**src/rtl/xif_copro_seq.sv**
```systemverilog
// X-interface coprocessor model: accepts custom-0 instructions, holds them speculatively in an
// in-order circular queue, and retires committed entries after a fixed latency.
module xif_copro_seq #(
  parameter int unsigned DEPTH    = 4,
  parameter int unsigned ID_WIDTH = 4,
  parameter int unsigned X_NUM_RS = 3,
  parameter int unsigned LATENCY  = 2
) (
  input  logic                         clk_i,
  input  logic                         rst_i,
  input  logic                         issue_valid_i,
  output logic                         issue_ready_o,
  input  logic [31:0]                  issue_instr_i,
  input  logic [ID_WIDTH-1:0]          issue_id_i,
  input  logic [32*X_NUM_RS-1:0]       issue_rs_i,
  input  logic [X_NUM_RS-1:0]          issue_rs_valid_i,
  output logic                         issue_accept_o,
  output logic                         issue_writeback_o,
  input  logic                         commit_valid_i,
  input  logic [ID_WIDTH-1:0]          commit_id_i,
  input  logic                         commit_kill_i,
  output logic                         result_valid_o,
  input  logic                         result_ready_i,
  output logic [ID_WIDTH-1:0]          result_id_o,
  output logic [31:0]                  result_data_o,
  output logic [4:0]                   result_rd_o,
  output logic                         result_we_o,
  output logic [$clog2(DEPTH+1)-1:0]   outstanding_o,
  output logic                         err_o
);

  localparam int unsigned CW = $clog2(DEPTH + 1);
  localparam int unsigned PW = (DEPTH > 1) ? $clog2(DEPTH) : 1;
  localparam int unsigned LW = (LATENCY > 0) ? $clog2(LATENCY + 1) : 1;

  localparam logic [PW-1:0] LastPtr  = PW'(DEPTH - 1);
  localparam logic [LW-1:0] LatCnt   = LW'(LATENCY);
  localparam logic [CW-1:0] DepthCnt = CW'(DEPTH);
  localparam logic [6:0]    OpCustom0 = 7'b0001011;

  // Entry storage
  logic                r_vld  [DEPTH];
  logic [ID_WIDTH-1:0] r_id   [DEPTH];
  logic [4:0]          r_rd   [DEPTH];
  logic [31:0]         r_data [DEPTH];
  logic                r_com  [DEPTH];
  logic                r_kil  [DEPTH];
  logic [LW-1:0]       r_cnt  [DEPTH];

  logic [PW-1:0] r_head;
  logic [PW-1:0] r_tail;
  logic [CW-1:0] r_count;
  logic          r_err;

  logic [31:0]   w_rs1;
  logic [31:0]   w_rs2;
  logic [31:0]   w_rs3;
  logic [2:0]    w_funct3;
  logic [31:0]   w_result;
  logic          w_f3_ok;
  logic          w_legal;
  logic          w_dup;
  logic          w_chit;
  logic [PW-1:0] w_cidx;
  logic          w_copen;
  logic          w_ready;
  logic          w_hs;
  logic          w_accept;
  logic          w_cmt_old;
  logic          w_cmt_new;
  logic          w_err_set;
  logic          w_head_rdy;
  logic          w_pop;
  logic          w_push;
  logic [PW-1:0] w_head_nxt;
  logic [PW-1:0] w_tail_nxt;
  logic          w_unused;

  // Operand unpacking; a two-operand interface reads rs3 as zero
  assign w_rs1 = issue_rs_i[31:0];
  assign w_rs2 = issue_rs_i[63:32];

  generate
    if (X_NUM_RS >= 3) begin : g_rs3
      assign w_rs3 = issue_rs_i[95:64];
    end else begin : g_no_rs3
      assign w_rs3 = '0;
    end
  endgenerate

  assign w_funct3 = issue_instr_i[14:12];
  assign w_unused = ^issue_instr_i[31:15];

  always_comb begin
    w_result = '0;
    w_f3_ok  = 1'b0;
    case (w_funct3)
      3'b000: begin
        w_result = w_rs1 + w_rs2 + w_rs3;
        w_f3_ok  = 1'b1;
      end
      3'b001: begin
        w_result = w_rs1 ^ w_rs2 ^ w_rs3;
        w_f3_ok  = 1'b1;
      end
      3'b010: begin
        w_result = (w_rs1 < w_rs2) ? w_rs1 : w_rs2;
        w_f3_ok  = 1'b1;
      end
      default: begin
        w_result = '0;
        w_f3_ok  = 1'b0;
      end
    endcase
  end

  assign w_legal = (issue_instr_i[6:0] == OpCustom0) && w_f3_ok;

  // Ids are unique among valid entries, so at most one entry can match each lookup
  always_comb begin
    w_dup  = 1'b0;
    w_chit = 1'b0;
    w_cidx = '0;
    for (int i = 0; i < DEPTH; i++) begin
      if (r_vld[i] && (r_id[i] == issue_id_i)) begin
        w_dup = 1'b1;
      end
      if (r_vld[i] && (r_id[i] == commit_id_i)) begin
        w_chit = 1'b1;
        w_cidx = PW'(i);
      end
    end
  end

  assign w_copen  = !r_com[w_cidx] && !r_kil[w_cidx];

  assign w_ready  = (r_count < DepthCnt) && (&issue_rs_valid_i);
  assign w_hs     = issue_valid_i && w_ready && !rst_i;
  assign w_accept = w_hs && w_legal && !w_dup;
  assign w_push   = w_accept;

  // A commit for an id that is being issued this very cycle lands on the new entry
  assign w_cmt_old = commit_valid_i && w_chit && w_copen;
  assign w_cmt_new = commit_valid_i && !w_chit && w_accept && (issue_id_i == commit_id_i);
  assign w_err_set = (w_hs && w_legal && w_dup) ||
                     (commit_valid_i && !w_cmt_old && !w_cmt_new);

  assign w_head_rdy = r_vld[r_head] && r_com[r_head] && (r_cnt[r_head] == '0);
  assign w_pop      = r_vld[r_head] && (r_kil[r_head] || (w_head_rdy && result_ready_i));

  assign w_head_nxt = (r_head == LastPtr) ? '0 : r_head + PW'(1);
  assign w_tail_nxt = (r_tail == LastPtr) ? '0 : r_tail + PW'(1);

  always_ff @(posedge clk_i) begin
    if (rst_i) begin
      for (int i = 0; i < DEPTH; i++) begin
        r_vld[i]  <= 1'b0;
        r_id[i]   <= '0;
        r_rd[i]   <= '0;
        r_data[i] <= '0;
        r_com[i]  <= 1'b0;
        r_kil[i]  <= 1'b0;
        r_cnt[i]  <= '0;
      end
      r_head  <= '0;
      r_tail  <= '0;
      r_count <= '0;
      r_err   <= 1'b0;
    end else begin
      for (int i = 0; i < DEPTH; i++) begin
        if (r_vld[i] && r_com[i] && (r_cnt[i] != '0)) begin
          r_cnt[i] <= r_cnt[i] - LW'(1);
        end
      end

      if (w_cmt_old) begin
        if (commit_kill_i) begin
          r_kil[w_cidx] <= 1'b1;
        end else begin
          r_com[w_cidx] <= 1'b1;
          r_cnt[w_cidx] <= LatCnt;
        end
      end

      // The tail slot is always free when pushing, so it never collides with w_cidx
      if (w_push) begin
        r_vld[r_tail]  <= 1'b1;
        r_id[r_tail]   <= issue_id_i;
        r_rd[r_tail]   <= issue_instr_i[11:7];
        r_data[r_tail] <= w_result;
        r_com[r_tail]  <= w_cmt_new && !commit_kill_i;
        r_kil[r_tail]  <= w_cmt_new && commit_kill_i;
        r_cnt[r_tail]  <= LatCnt;
        r_tail         <= w_tail_nxt;
      end

      if (w_pop) begin
        r_vld[r_head] <= 1'b0;
        r_head        <= w_head_nxt;
      end

      r_count <= r_count + CW'(w_push) - CW'(w_pop);

      if (w_err_set) begin
        r_err <= 1'b1;
      end
    end
  end

  assign issue_ready_o     = w_ready;
  assign issue_accept_o    = w_accept;
  assign issue_writeback_o = w_accept;

  assign result_valid_o = w_head_rdy;
  assign result_we_o    = w_head_rdy;
  assign result_id_o    = w_head_rdy ? r_id[r_head]   : '0;
  assign result_data_o  = w_head_rdy ? r_data[r_head] : '0;
  assign result_rd_o    = w_head_rdy ? r_rd[r_head]   : '0;

  assign outstanding_o = r_count;
  assign err_o         = r_err;

endmodule

```
**config.mk**
```make
export PLATFORM = ihp-sg13g2
export DESIGN_NAME = xif_copro_seq
export DESIGN_NICKNAME = d
export VERILOG_FILES = /design/src/rtl/xif_copro_seq.sv
export SDC_FILE = /design/constraint.sdc
export NUM_CORES = 1
export LEC_CHECK = 0
export ABC_AREA = 1
export BUFFER_PORTS_ARGS = -buffer_cell sg13g2_buf_2
export CAP_MARGIN = 20
export CORE_MARGIN = 30
export CORE_UTILIZATION = 60
export CTS_BUF_LIST = sg13g2_buf_8
export CTS_CLUSTER_DIAMETER = 40
export DETAILED_ROUTE_END_ITERATION = 7
export GPL_ROUTABILITY_DRIVEN = 0
export PLACE_DENSITY = 0.81
export SETUP_SLACK_MARGIN = 0.1
export SYNTH_ARGS = -nofsm -noshare
export SYNTH_HDL_FRONTEND = slang
export SYNTH_SLANG_ARGS = --single-unit
```
**constraint.sdc**
```tcl
create_clock -name clk_i -period 3 [get_ports clk_i]
set_clock_uncertainty 0.05 [all_clocks]
set_input_delay 0 -clock clk_i [delete_from_list [all_inputs] [get_ports clk_i]]
set_output_delay 0 -clock clk_i [all_outputs]
set_load 0.005 [all_outputs]
```
After elaboration in Yosys (flattened, before gate mapping) --
Memory sizes are Yosys's and may differ from the RTL's. A register that Yosys moved wholly into a read port is not among the register bits. Cells that the tools add are included.
Cells by class: bitwise logic cells 6, equality and inequality tests 14, reduce and logical (&&, ||, !) cells 64, order comparisons 2, $add $sub $neg 10, muxes and demuxes 92
Operator list (number):
- $mux W32 | 3
- $pmux W32 S3 | 1
- $add A32 B32 Y32 | 2
- $xor A32 B32 Y32 | 2
- $mux W2 | 31
- $mux W1 | 53
- $logic_and A1 B1 Y1 | 37
- $eq A4 B4 Y1 | 9
- $lt A32 B32 Y1 | 1
- $reduce_or A32 Y1 | 1
- $mux W5 | 2
- $logic_not A1 Y1 | 8
- $mux W4 | 2
- $reduce_bool A2 Y1 | 4
- $sub A2 B1 Y2 const B | 4
- $eq A7 B4 Y1 const B | 1
- $reduce_or A1 Y1 | 6
- $reduce_or A5 Y1 | 1
- $add A2 B1 Y2 const B | 2
- $eq A2 B2 Y1 const B | 2
- $or A1 B1 Y1 | 4
- $reduce_or A4 Y1 | 1
- $add A3 B1 Y3 | 1
- $eq A3 B1 Y1 const B | 1
- 8 further kinds | 9
Storage, ports and cells: output and inout bits 50, memories kept 7, input bits 145, bits in registers 8, RAM bits 184
Memory list:
- r_data | words 4, bits a word 32, read ports 1, clocked after Yosys merged registers in 1, wr ports 4, line 45 | logic [31:0] r_data [DEPTH];
- r_rd | words 4, bits a word 5, read ports 1, clocked after Yosys merged registers in 1, wr ports 4, line 44 | logic [4:0] r_rd [DEPTH];
- r_id | words 4, bits a word 4, read ports 5, clocked after Yosys merged registers in 1, wr ports 4, line 43 | logic [ID_WIDTH-1:0] r_id [DEPTH];
- r_cnt | words 4, bits a word 2, read ports 5, clocked after Yosys merged registers in 1, wr ports 6, line 48 | logic [LW-1:0] r_cnt [DEPTH];
- r_com | words 4, bits a word 1, read ports 6, clocked after Yosys merged registers in 1, wr ports 4, line 46 | logic r_com [DEPTH];
- r_kil | words 4, bits a word 1, read ports 2, clocked after Yosys merged registers in 1, wr ports 4, line 47 | logic r_kil [DEPTH];
- 1 more memories

Logic depth before layout (Yosys ltp) --
Gate-level depths: netlist of run 1. An unclocked memory read counts as a cell.
depth in word-level cells 15, mapped depth 39, depth with buffers taken out 38

Worst setup path after synthesis of run 1 --
Ideal clock, no wire load.
path kind input port to flip-flop, start input port issue_rs_i[33], end memory r_data[3][28], arrival 2409 ps, path slack 424 ps, stages on the path 36, cells stage by stage buf_16 -> xnor2_1 -> xnor2_1 -> nand2_2 -> o21ai_1 -> nand2_2 -> nand3_1 -> nand3_1 -> nand2_2 -> nand2_2 -> nand2_2 -> nand3_1 -> nand2_2 -> nand3_1 -> nand2_2 -> nand3_1 -> nand2_2 -> nand3_1 -> nand2_2 -> nand2_2 -> nand2b_2 -> nand2_2 -> nand2_2 -> nand2_2 -> nand2_2 -> nand2_2 -> nand2_2 -> nand2_2 -> nand2_2 -> nand4_1 -> nand2_2 -> o21ai_1 -> o21ai_1 -> buf_2 -> nand2_2 -> nand2_1
RTL lines:
- start, declared | line 15 | input logic [32*X_NUM_RS-1:0] issue_rs_i,
- end, declared | line 45

==> impl_metrics.toml, run 1 <==
[power]
ir_worst_vdd_mv = 16.5
power.density_nw_per_um2 = 214
p_leak_nw = 870
finalPower_mw = 6.22

[cells_and_area]
seq_area_um2 = 9500
nets = 2545
drive_gt1_frac = 0.125
post-route-util = 0.711
diodes = 0
fill_cells = 2070
multi_input_area_um2 = 12900
area_growth_pct = 16.1
design_area_um2 = 29100

[cts]
numCtsBuffers = 49
root_buffer = "buf_8"
htree_levels = 5
clk_latency_ps = 310
cts_tree = "built"
cts_sinks = 194
path_clk_slew_ps = 30
clockBufferDepth = 3

[routing]
routed_wl_um = 59000
drc = 0
vias = 13779
first_pass_iters = 5
via_per_inst = 5.74
drt_iter0_drc = 880
final_antenna_net_count = 0
avgRoutedWirePerCell_um = 24.6

[placement]
pre_cts_slack_ps = -18.5
placed_cell_area_um2 = 27600
hpwlAfterDp_um = 47900
numPortBuffers = 177

[yosys]
synth_area_leaders = "dfrbpq_1, nand2_1, o21ai_1, a21oi_1, nor2_1"
synth_cells = 1968
syn_area_um2 = 25000
synth_most_common_cell = "nand2_1"
ys_seq_elements = 194
seq_area_frac_synth = 0.380
syn_area_per_cell_um2 = 12.7
synth_top_area_cell = "dfrbpq_1"
ys_warn_count = 1
synth.lib_cells_used.distinct = 33
ys.flop_type = "dfrbpq_1"
synthTopCellsByCount = "nand2_1, o21ai_1, inv_1"
synth_top_area_share = 0.380

[worst_setup_path]
cpMostUsedCell = "nand2_2"
slowest_stage = "xor2_1"
arrival_ps = 2790
crit_required_ps = 3140
cp_max_fo = 4
critPathKind = "in -> reg"
cp-end-kind = "register"
cpPeakStageDelay_ps = 150
reg2reg_depth = 14
cp-start-kind = "input port"
r2r-start = "r_id[3][1]$_DFFE_PP_"
r2r_setup_slack_ps = 470
rr_endpoint = "r_data[1][22]$_SDFFCE_PN0P_"

[flow_run]
maxCapViolCount = 0

[sta]
worst_pin_slew_ps = 593
setup_viol = 0
drv_fanout = 1
fin_crit_sh = 0.884
finalWorstSetupSlack_ps = 347
rsz0062_at_grt = "false"
totalNegativeSetupSlack_ps = 0
hold_viol = 0
fmax_mhz = 377
period_needed_ps = 2650
relSlewSlack = 0.764
drv_slew = 0

[floorplan]
core_um2 = 40900
die_y_um = 264
fp.dieW_um = 264
start_util = 0.612
dieArea_um2 = 69800
n_tap_cell = 0
io_pins = 195
placementRows = 53

[global_route]
grt_pass1_wl_um = 90000
grt_max_degree = 17
track_usage = 0.110
gr-total-overflow = 0
antenna_found_initial = 0
first_global_vias = 13778

[status]
outcome = "complete, but fails checks"
violations = "max-fanout violations"

[worst_hold_path]
hold_depth = 5
hp-class = "in -> reg"
min_to = "r_data[3][12]$_DFFE_PP_"
hold_start = "issue_rs_i[12]"
[metrics by stage]
step | cells | hold WS [ps]
2_1_floorplan | 2161 | 17.2
3_3_place_gp | 2323 | 158
3_5_place_dp | 2324 | 159
4_1_cts | 2386 | 2.05
5_1_grt | 2400 | 15.3
6_report | 2400 | 27.7
[per-layer routing]
layer   track usage  routed length, um
Metal2        0.254              28900
Metal3        0.190              27900
Metal4     0.000869               2170
Metal5            0                 17
[critical path: cells and delay by family]
family / cells / cell delay, ps
AND/OR/NAND/NOR: 36 / 2420
AO/OA/AOI/OAI: 1 / 140
XOR/XNOR: 1 / 150
buffers and inverters: 1 / 80
[flip-flops by register name, summed over array words and instances (netlist names), 2 cells and up, named ones only]
signal	flops
r_head	2
r_tail	2
r_com	4
r_cnt	8
r_id	16
r_kil	4
outstanding_o	3
r_vld	4
r_data	128
r_rd	20
[worst max path at each step]
| stage | to | slack (ps) | startpoint |
|---|---|---|---|
| floorplan | r_data[3][28]$_DFFE_PP_ | 420 | issue_rs_i[33] |
| global placement | r_data[1][28]$_SDFFCE_PN0P_ | 70 | issue_rs_i[33] |
| detailed placement | r_data[2][28]$_SDFFCE_PN0P_ | -20 | issue_rs_i[33] |
| CTS | r_data[2][28]$_SDFFCE_PN0P_ | 310 | issue_rs_i[33] |
| global route | r_data[3][31]$_DFFE_PP_ | 70 | issue_rs_i[32] |
| finish | r_data[3][31]$_DFFE_PP_ | 350 | issue_rs_i[32] |
[power breakdown]
| part | internal (mW) | switching, mW |
|---|---|---|
| logic | 0.288 | 0.489 |
| clock network | 1.20 | 0.736 |
| registers | 3.50 | 0.000966 |
[cells by family (layout without fill, tap and decap cells)]
| kind of cell | after synthesis | in the layout | synth area share |
|---|---|---|---|
| buffers and inverters | 367 | 606 | 0.106 |
| XOR/XNOR | 77 | 77 | 0.0447 |
| flip-flops | 194 | 194 | 0.380 |
| AO/OA/AOI/OAI | 505 | 505 | 0.188 |
| other | 1 | 194 | 0.000290 |
| multiplexers | 37 | 37 | 0.0268 |
| AND/OR/NAND/NOR | 787 | 787 | 0.255 |
[cell usage in the layout, fill, tap and decap left out, types with 5 or more instances in the layout]
cell type and n:
nor2_1 169, a22oi_1 23, a21o_1 10, mux2_1 37, nand2b_1 14, and2_1 15
buf_2 183, dlygate4sd3_1 11, nand4_1 10, dfrbpq_1 194, and3_1 5, buf_8 50
buf_1 137, o21ai_1 280, nor4_1 6, inv_1 219, nor2b_1 51, nand2_1 356
nand2_2 54, nor3_1 22, tiehi 194, nand3_1 68, a221oi_1 7, xor2_1 17
xnor2_1 60, a21oi_1 184, nand3b_1 9
[layout make-up]
type	count	share of cell area
multi-input combinational	1406	0.443
clock buffer	49	0.0398
clock inverter	2	0.000375
inverter	219	0.0413
timing repair buffer	336	0.100
sequential	194	0.327
tie	194	0.0484
[timing repair]
action / CTS / global route
setup buffers: 0 / 14
endpoints found under the setup margin: 0 / 24
hold buffers: 11 / 0
gates resized for setup: 0 / 2
hold endpoints to repair: 37 / 0
(Power assumes the default switching activity.)
==> run 2: changes to the inputs <==
Settings changed: CORE_UTILIZATION 60 to 65, PLACE_DENSITY 0.81 to 0.87.
Clock period 3 ns to 3.12 ns, I/O delays scaled along.
==> run 2 against run 1 <==
The run still ends with max-fanout violations unresolved. Sequential share of layout area rose by 0.26 points. Setup slack improved by 22 ps. Register-to-register slack improved by 30 ps. Critical endpoint is now r_data[2][31]$_SDFFCE_PN0P_. Highest routed layer unchanged.
==> impl_metrics.toml, run 2 (same netlist as run 1, synthesis figures left out) <==
[worst_setup_path]
arrival_ps = 2880
slowest_stage = "o21ai_1"
cp-end-kind = "register"
cpPeakStageDelay_ps = 160
cp-start-kind = "input port"
crit_required_ps = 3250
cpMostUsedCell = "nand2_2"
critPathKind = "in -> reg"
cp_max_fo = 5

[sta]
drv_fanout = 1
relSlewSlack = 0.794
rsz0062_at_grt = "false"
drv_slew = 0
worst_pin_slew_ps = 518
fin_crit_sh = 0.882
totalNegativeSetupSlack_ps = 0
period_needed_ps = 2750
fmax_mhz = 363
hold_viol = 0
setup_viol = 0

[power]
p_leak_nw = 711
ir_worst_vdd_mv = 7.06
power.density_nw_per_um2 = 207
p_clk_frac = 0.313
p_int_mw = 4.79
seqPwrFrac = 0.564
switching_share = 0.198
pwr-share-comb = 0.123
power.switching_mw = 1.18

[cts]
clk_latency_ps = 310
cts_sinks = 194
ctsResizeCount = 0
path_clk_slew_ps = 30
clockBufferDepth = 3
htree_levels = 5
root_buffer = "buf_8"
cts_tree = "built"
numCtsBuffers = 49

[placement]
numPortBuffers = 177
placed_cell_area_um2 = 27500
hpwlAfterDp_um = 46800

[routing]
first_pass_iters = 4
metal3WireLength_um = 26700
drc = 0
via_per_inst = 5.88
drt_iter0_drc = 1015
routed_wl_um = 58000
routedLengthmetal2_um = 28100
routed-wl-metal4_um = 3090
final_antenna_net_count = 0
avgRoutedWirePerCell_um = 24.4
vias = 13947

[cells_and_area]
drive_gt1_frac = 0.126
largest_reg_flops = 128
multi_input_area_um2 = 12900
nets = 2518
fill_cells = 1753
final_common_cell = "nand2_1"
design_area_um2 = 28800
mostFrequentLayoutCells = "nand2_1, o21ai_1, inv_1"
area_growth_pct = 15.2
reg_top3 = "r_data (128), r_rd (20), r_id (16)"
diodes = 0
regMostFlops = "r_data"
seq_area_um2 = 9500

[global_route]
gr-total-overflow = 0
first_global_vias = 13726
grt_pass1_wl_um = 89800
antenna_found_initial = 0
track_usage = 0.114
grt_max_degree = 17

[flow_run]
maxCapViolCount = 0

[status]
outcome = "complete, but fails checks"
violations = "max-fanout violations"

[floorplan]
die_y_um = 256
n_tap_cell = 0
core_um2 = 37800
start_util = 0.663
placementRows = 51
io_pins = 195
dieArea_um2 = 65700
fp.dieW_um = 256

[worst_hold_path]
hp-class = "in -> reg"
run 2: cell types whose count changed in the layout (fill, tap and decap cells not counted), sizes merged:
cell / change
buf: -25
dlygate4sd3: -2
run 2: critical path, delay by kind of cell:
kind	cells	cell delay, ps
and+or+nand+nor	33	2360
buffers and inverters	1	80
AOI/OAI and AO/OA	1	160
xor gates and xnor gates	2	270
run 2: layer usage:
| layer | vias up | track usage | part of all wire |
|---|---|---|---|
| Metal2 | 6301 | 0.274 | 0.48 |
| Metal4 | 12 | 0.00315 | 0.053 |
| Metal1 | 7102 | - | - |
| Metal3 | 532 | 0.189 | 0.46 |
| Metal5 | - | 0 | 0.0010 |
run 2: final timing paths:
path,from,to,slack (ps),depth (start not counted)
hold reg to reg,r_data[0][8]$_SDFFCE_PN0P_,r_data[0][8]$_SDFFCE_PN0P_,240,2
setup / recovery,issue_rs_i[33],r_data[2][31]$_SDFFCE_PN0P_,370,37
hold / removal,issue_rs_i[27],r_data[3][27]$_DFFE_PP_,40,5
setup reg to reg,r_id[3][2]$_DFFE_PP_,r_data[2][22]$_SDFFCE_PN0P_,500,11
run 2: layout make-up:
cell class / count / area share
multi-input combinational: 1406 / 0.446
sequential: 194 / 0.330
timing repair buffer: 309 / 0.0934
tie: 194 / 0.0488
inverter: 219 / 0.0416
clock buffer: 49 / 0.0401
clock inverter: 2 / 0.000378
run 2: stage by stage:
| stage | utilization | worst slack, ps | cells | hold WS, ps | total power [mW] |
|---|---|---|---|---|---|
| after global placement | 0.729 | 160 | 2311 | 162 | 4.08 |
| after global routing | 0.764 | 117 | 2373 | 12.3 | 6.14 |
| after detailed placement | 0.729 | 84.9 | 2311 | 174 | 4.11 |
| after CTS | 0.763 | 392 | 2371 | 3.36 | 5.94 |
| final | 0.764 | 369 | 2373 | 35.3 | 5.97 |
| after floorplan | - | 544 | 2161 | 17.2 | 3.93 |
run 2: power groups by stage:
stage	logic, mW	clock network [mW]	registers (mW)
6_report	0.734	1.87	3.37
5_1_grt	0.813	1.96	3.37
2_1_floorplan	0.531	0	3.40
3_3_place_gp	0.682	0	3.40
3_5_place_dp	0.706	0	3.40
4_1_cts	0.715	1.86	3.37
run 2: repair_timing:
action,in CTS,in global routing
setup endpoints to repair,0,6
hold endpoints to repair,33,0
setup buffers,0,2
hold buffers,9,0
==> run 3: changes to the inputs <==
==> constraint.sdc (replaced) <==
create_clock -name clk_i -period 3.12 [get_ports clk_i]
set_clock_uncertainty 0.05 [all_clocks]
set_input_delay 0.624 -clock clk_i [delete_from_list [all_inputs] [get_ports clk_i]]
set_output_delay 0.624 -clock clk_i [all_outputs]
set_load 0.005 [all_outputs]
==> run 3 against run 2 <==
The flow finishes with violations (max-fanout violations, negative setup slack). Critical path type unchanged. Power up 9.1%. Register-to-register slack better by 80 ps. Clock-buffer cell count unchanged. Largest power group unchanged. Global-route usage up 1.6 points. Highest routed layer unchanged.
==> impl_metrics.toml, run 3 (same netlist as run 1, synthesis figures left out) <==
[status]
outcome = "complete, but fails checks"
violations = "max-fanout violations, negative setup slack"

[global_route]
first_global_vias = 15209
gr-total-overflow = 0
use_metal3 = 0.196
antenna_found_initial = 0
grt_max_degree = 17
grtUsagemetal4 = 0.0203
track_usage = 0.131
grt_pass1_wl_um = 102000
busiest_layer = "Metal2"
grt_use_metal2 = 0.322

[cells_and_area]
area_growth_pct = 27.1
fill_cells = 1336
regMostFlops = "r_data"
largest_reg_flops = 128
final_common_cell = "buf_1"
final_cell_count_no_fill = 2638
mostFrequentLayoutCells = "buf_1, nand2_1, o21ai_1"
design_area_um2 = 31800
reg_top3 = "r_data (128), r_rd (20), r_id (16)"
drive_gt1_frac = 0.176
diodes = 0
nets = 2783

[worst_setup_path]
cp_max_fo = 3
slowest_stage = "nand3_1"
crit_required_ps = 3260
cp-start-kind = "input port"
r2r_setup_slack_ps = 580
cpMostUsedCell = "buf_1"
cp-end-kind = "register"
arrival_ps = 3840
critPathKind = "in -> reg"
cpPeakStageDelay_ps = 150

[routing]
drc = 0
drt_iter0_drc = 1807
routed_wl_um = 74200
via_per_inst = 6.38
final_antenna_net_count = 0
avgRoutedWirePerCell_um = 28.1
first_pass_iters = 5
vias = 16833

[cts]
cts_tree = "built"
clk_latency_ps = 320
clockBufferDepth = 3
htree_levels = 5
cts_sinks = 194
numCtsBuffers = 49
path_clk_slew_ps = 30
root_buffer = "buf_8"

[sta]
setup_viol = 126
whs_ps = 239
finalWorstSetupSlack_ps = -583
hold_viol = 0
relSlewSlack = 0.765
rsz0062_at_grt = "true"
drv_fanout = 1
fin_crit_sh = 1.19
worst_pin_slew_ps = 590
drv_slew = 0
period_needed_ps = 3700
fmax_mhz = 270

[power]
finalPower_mw = 6.51
p_leak_nw = 622
power.density_nw_per_um2 = 205
ir_worst_vdd_mv = 5.83

[placement]
place_inst = 2426
placed_cell_area_um2 = 28500
pre_cts_slack_ps = -811
hpwlAfterDp_um = 47900
numPortBuffers = 177

[floorplan]
fp.dieW_um = 256
dieArea_um2 = 65700
core_um2 = 37800
n_tap_cell = 0
die_y_um = 256
placementRows = 51
start_util = 0.663
io_pins = 195

[flow_run]
maxCapViolCount = 0

[worst_hold_path]
hp-class = "reg -> reg"
==> run 3: cell types whose count changed in the layout (fill, tap and decap cells not counted), sizes merged <==
cell         change
buf            +274
dlygate4sd3      -9
==> run 3: repair_timing <==
action | in CTS | in global routing
pin swaps | 28 | 54
hold buffers | 0 | 0
setup buffers | 127 | 34
resized for setup | 50 | 118
endpoints found under the setup margin | 125 | 133
==> run 3: worst max-delay path, delay by kind of cell <==
family | cells | cell delay [ps]
AOI/OAI and AO/OA | 2 | 180
and+or+nand+nor | 15 | 1140
xor gates and xnor gates | 2 | 230
buffers and inverters | 21 | 1670
==> run 3: routing by layer <==
metal,share of wire,wire length (um)
Metal5,0.0049,366
Metal2,0.44,33000
Metal3,0.40,30000
Metal4,0.15,10800
==> run 3: layout make-up <==
type	count	area, um^2	area share
Sequential cell	194	9500	0.299
Clock inverter	2	10.9	0.000342
Timing Repair Buffer	574	5310	0.167
Inverter	219	1210	0.0381
Tie cell	194	1410	0.0442
Multi-Input combinational cell	1406	13200	0.415
Clock buffer	49	1160	0.0363
==> run 3: final timing paths <==
kind / from / to / cells after the start
max: issue_rs_i[33] / r_data[3][11]$_DFFE_PP_ / 40
min: r_rd[3][1]$_DFFE_PP_ / r_rd[3][1]$_DFFE_PP_ / 2
max reg2reg: r_id[0][2]$_SDFFCE_PN0P_ / r_data[0][17]$_SDFFCE_PN0P_ / 13
min reg2reg: r_rd[3][1]$_DFFE_PP_ / r_rd[3][1]$_DFFE_PP_ / 2
==> run 3: report_power, final <==
part / switching [mW] / internal [mW]
Clock: 0.746 / 1.15
Combinational: 0.698 / 0.546
Sequential: 0.000963 / 3.37
==> run 3: per-stage QoR <==
stage / TNS [ps] / util
floorplan: -994 / -
global route: -55570 / 0.843
global placement: -28380 / 0.755
detailed placement: -57220 / 0.755
finish: -30720 / 0.843
CTS: -133 / 0.818
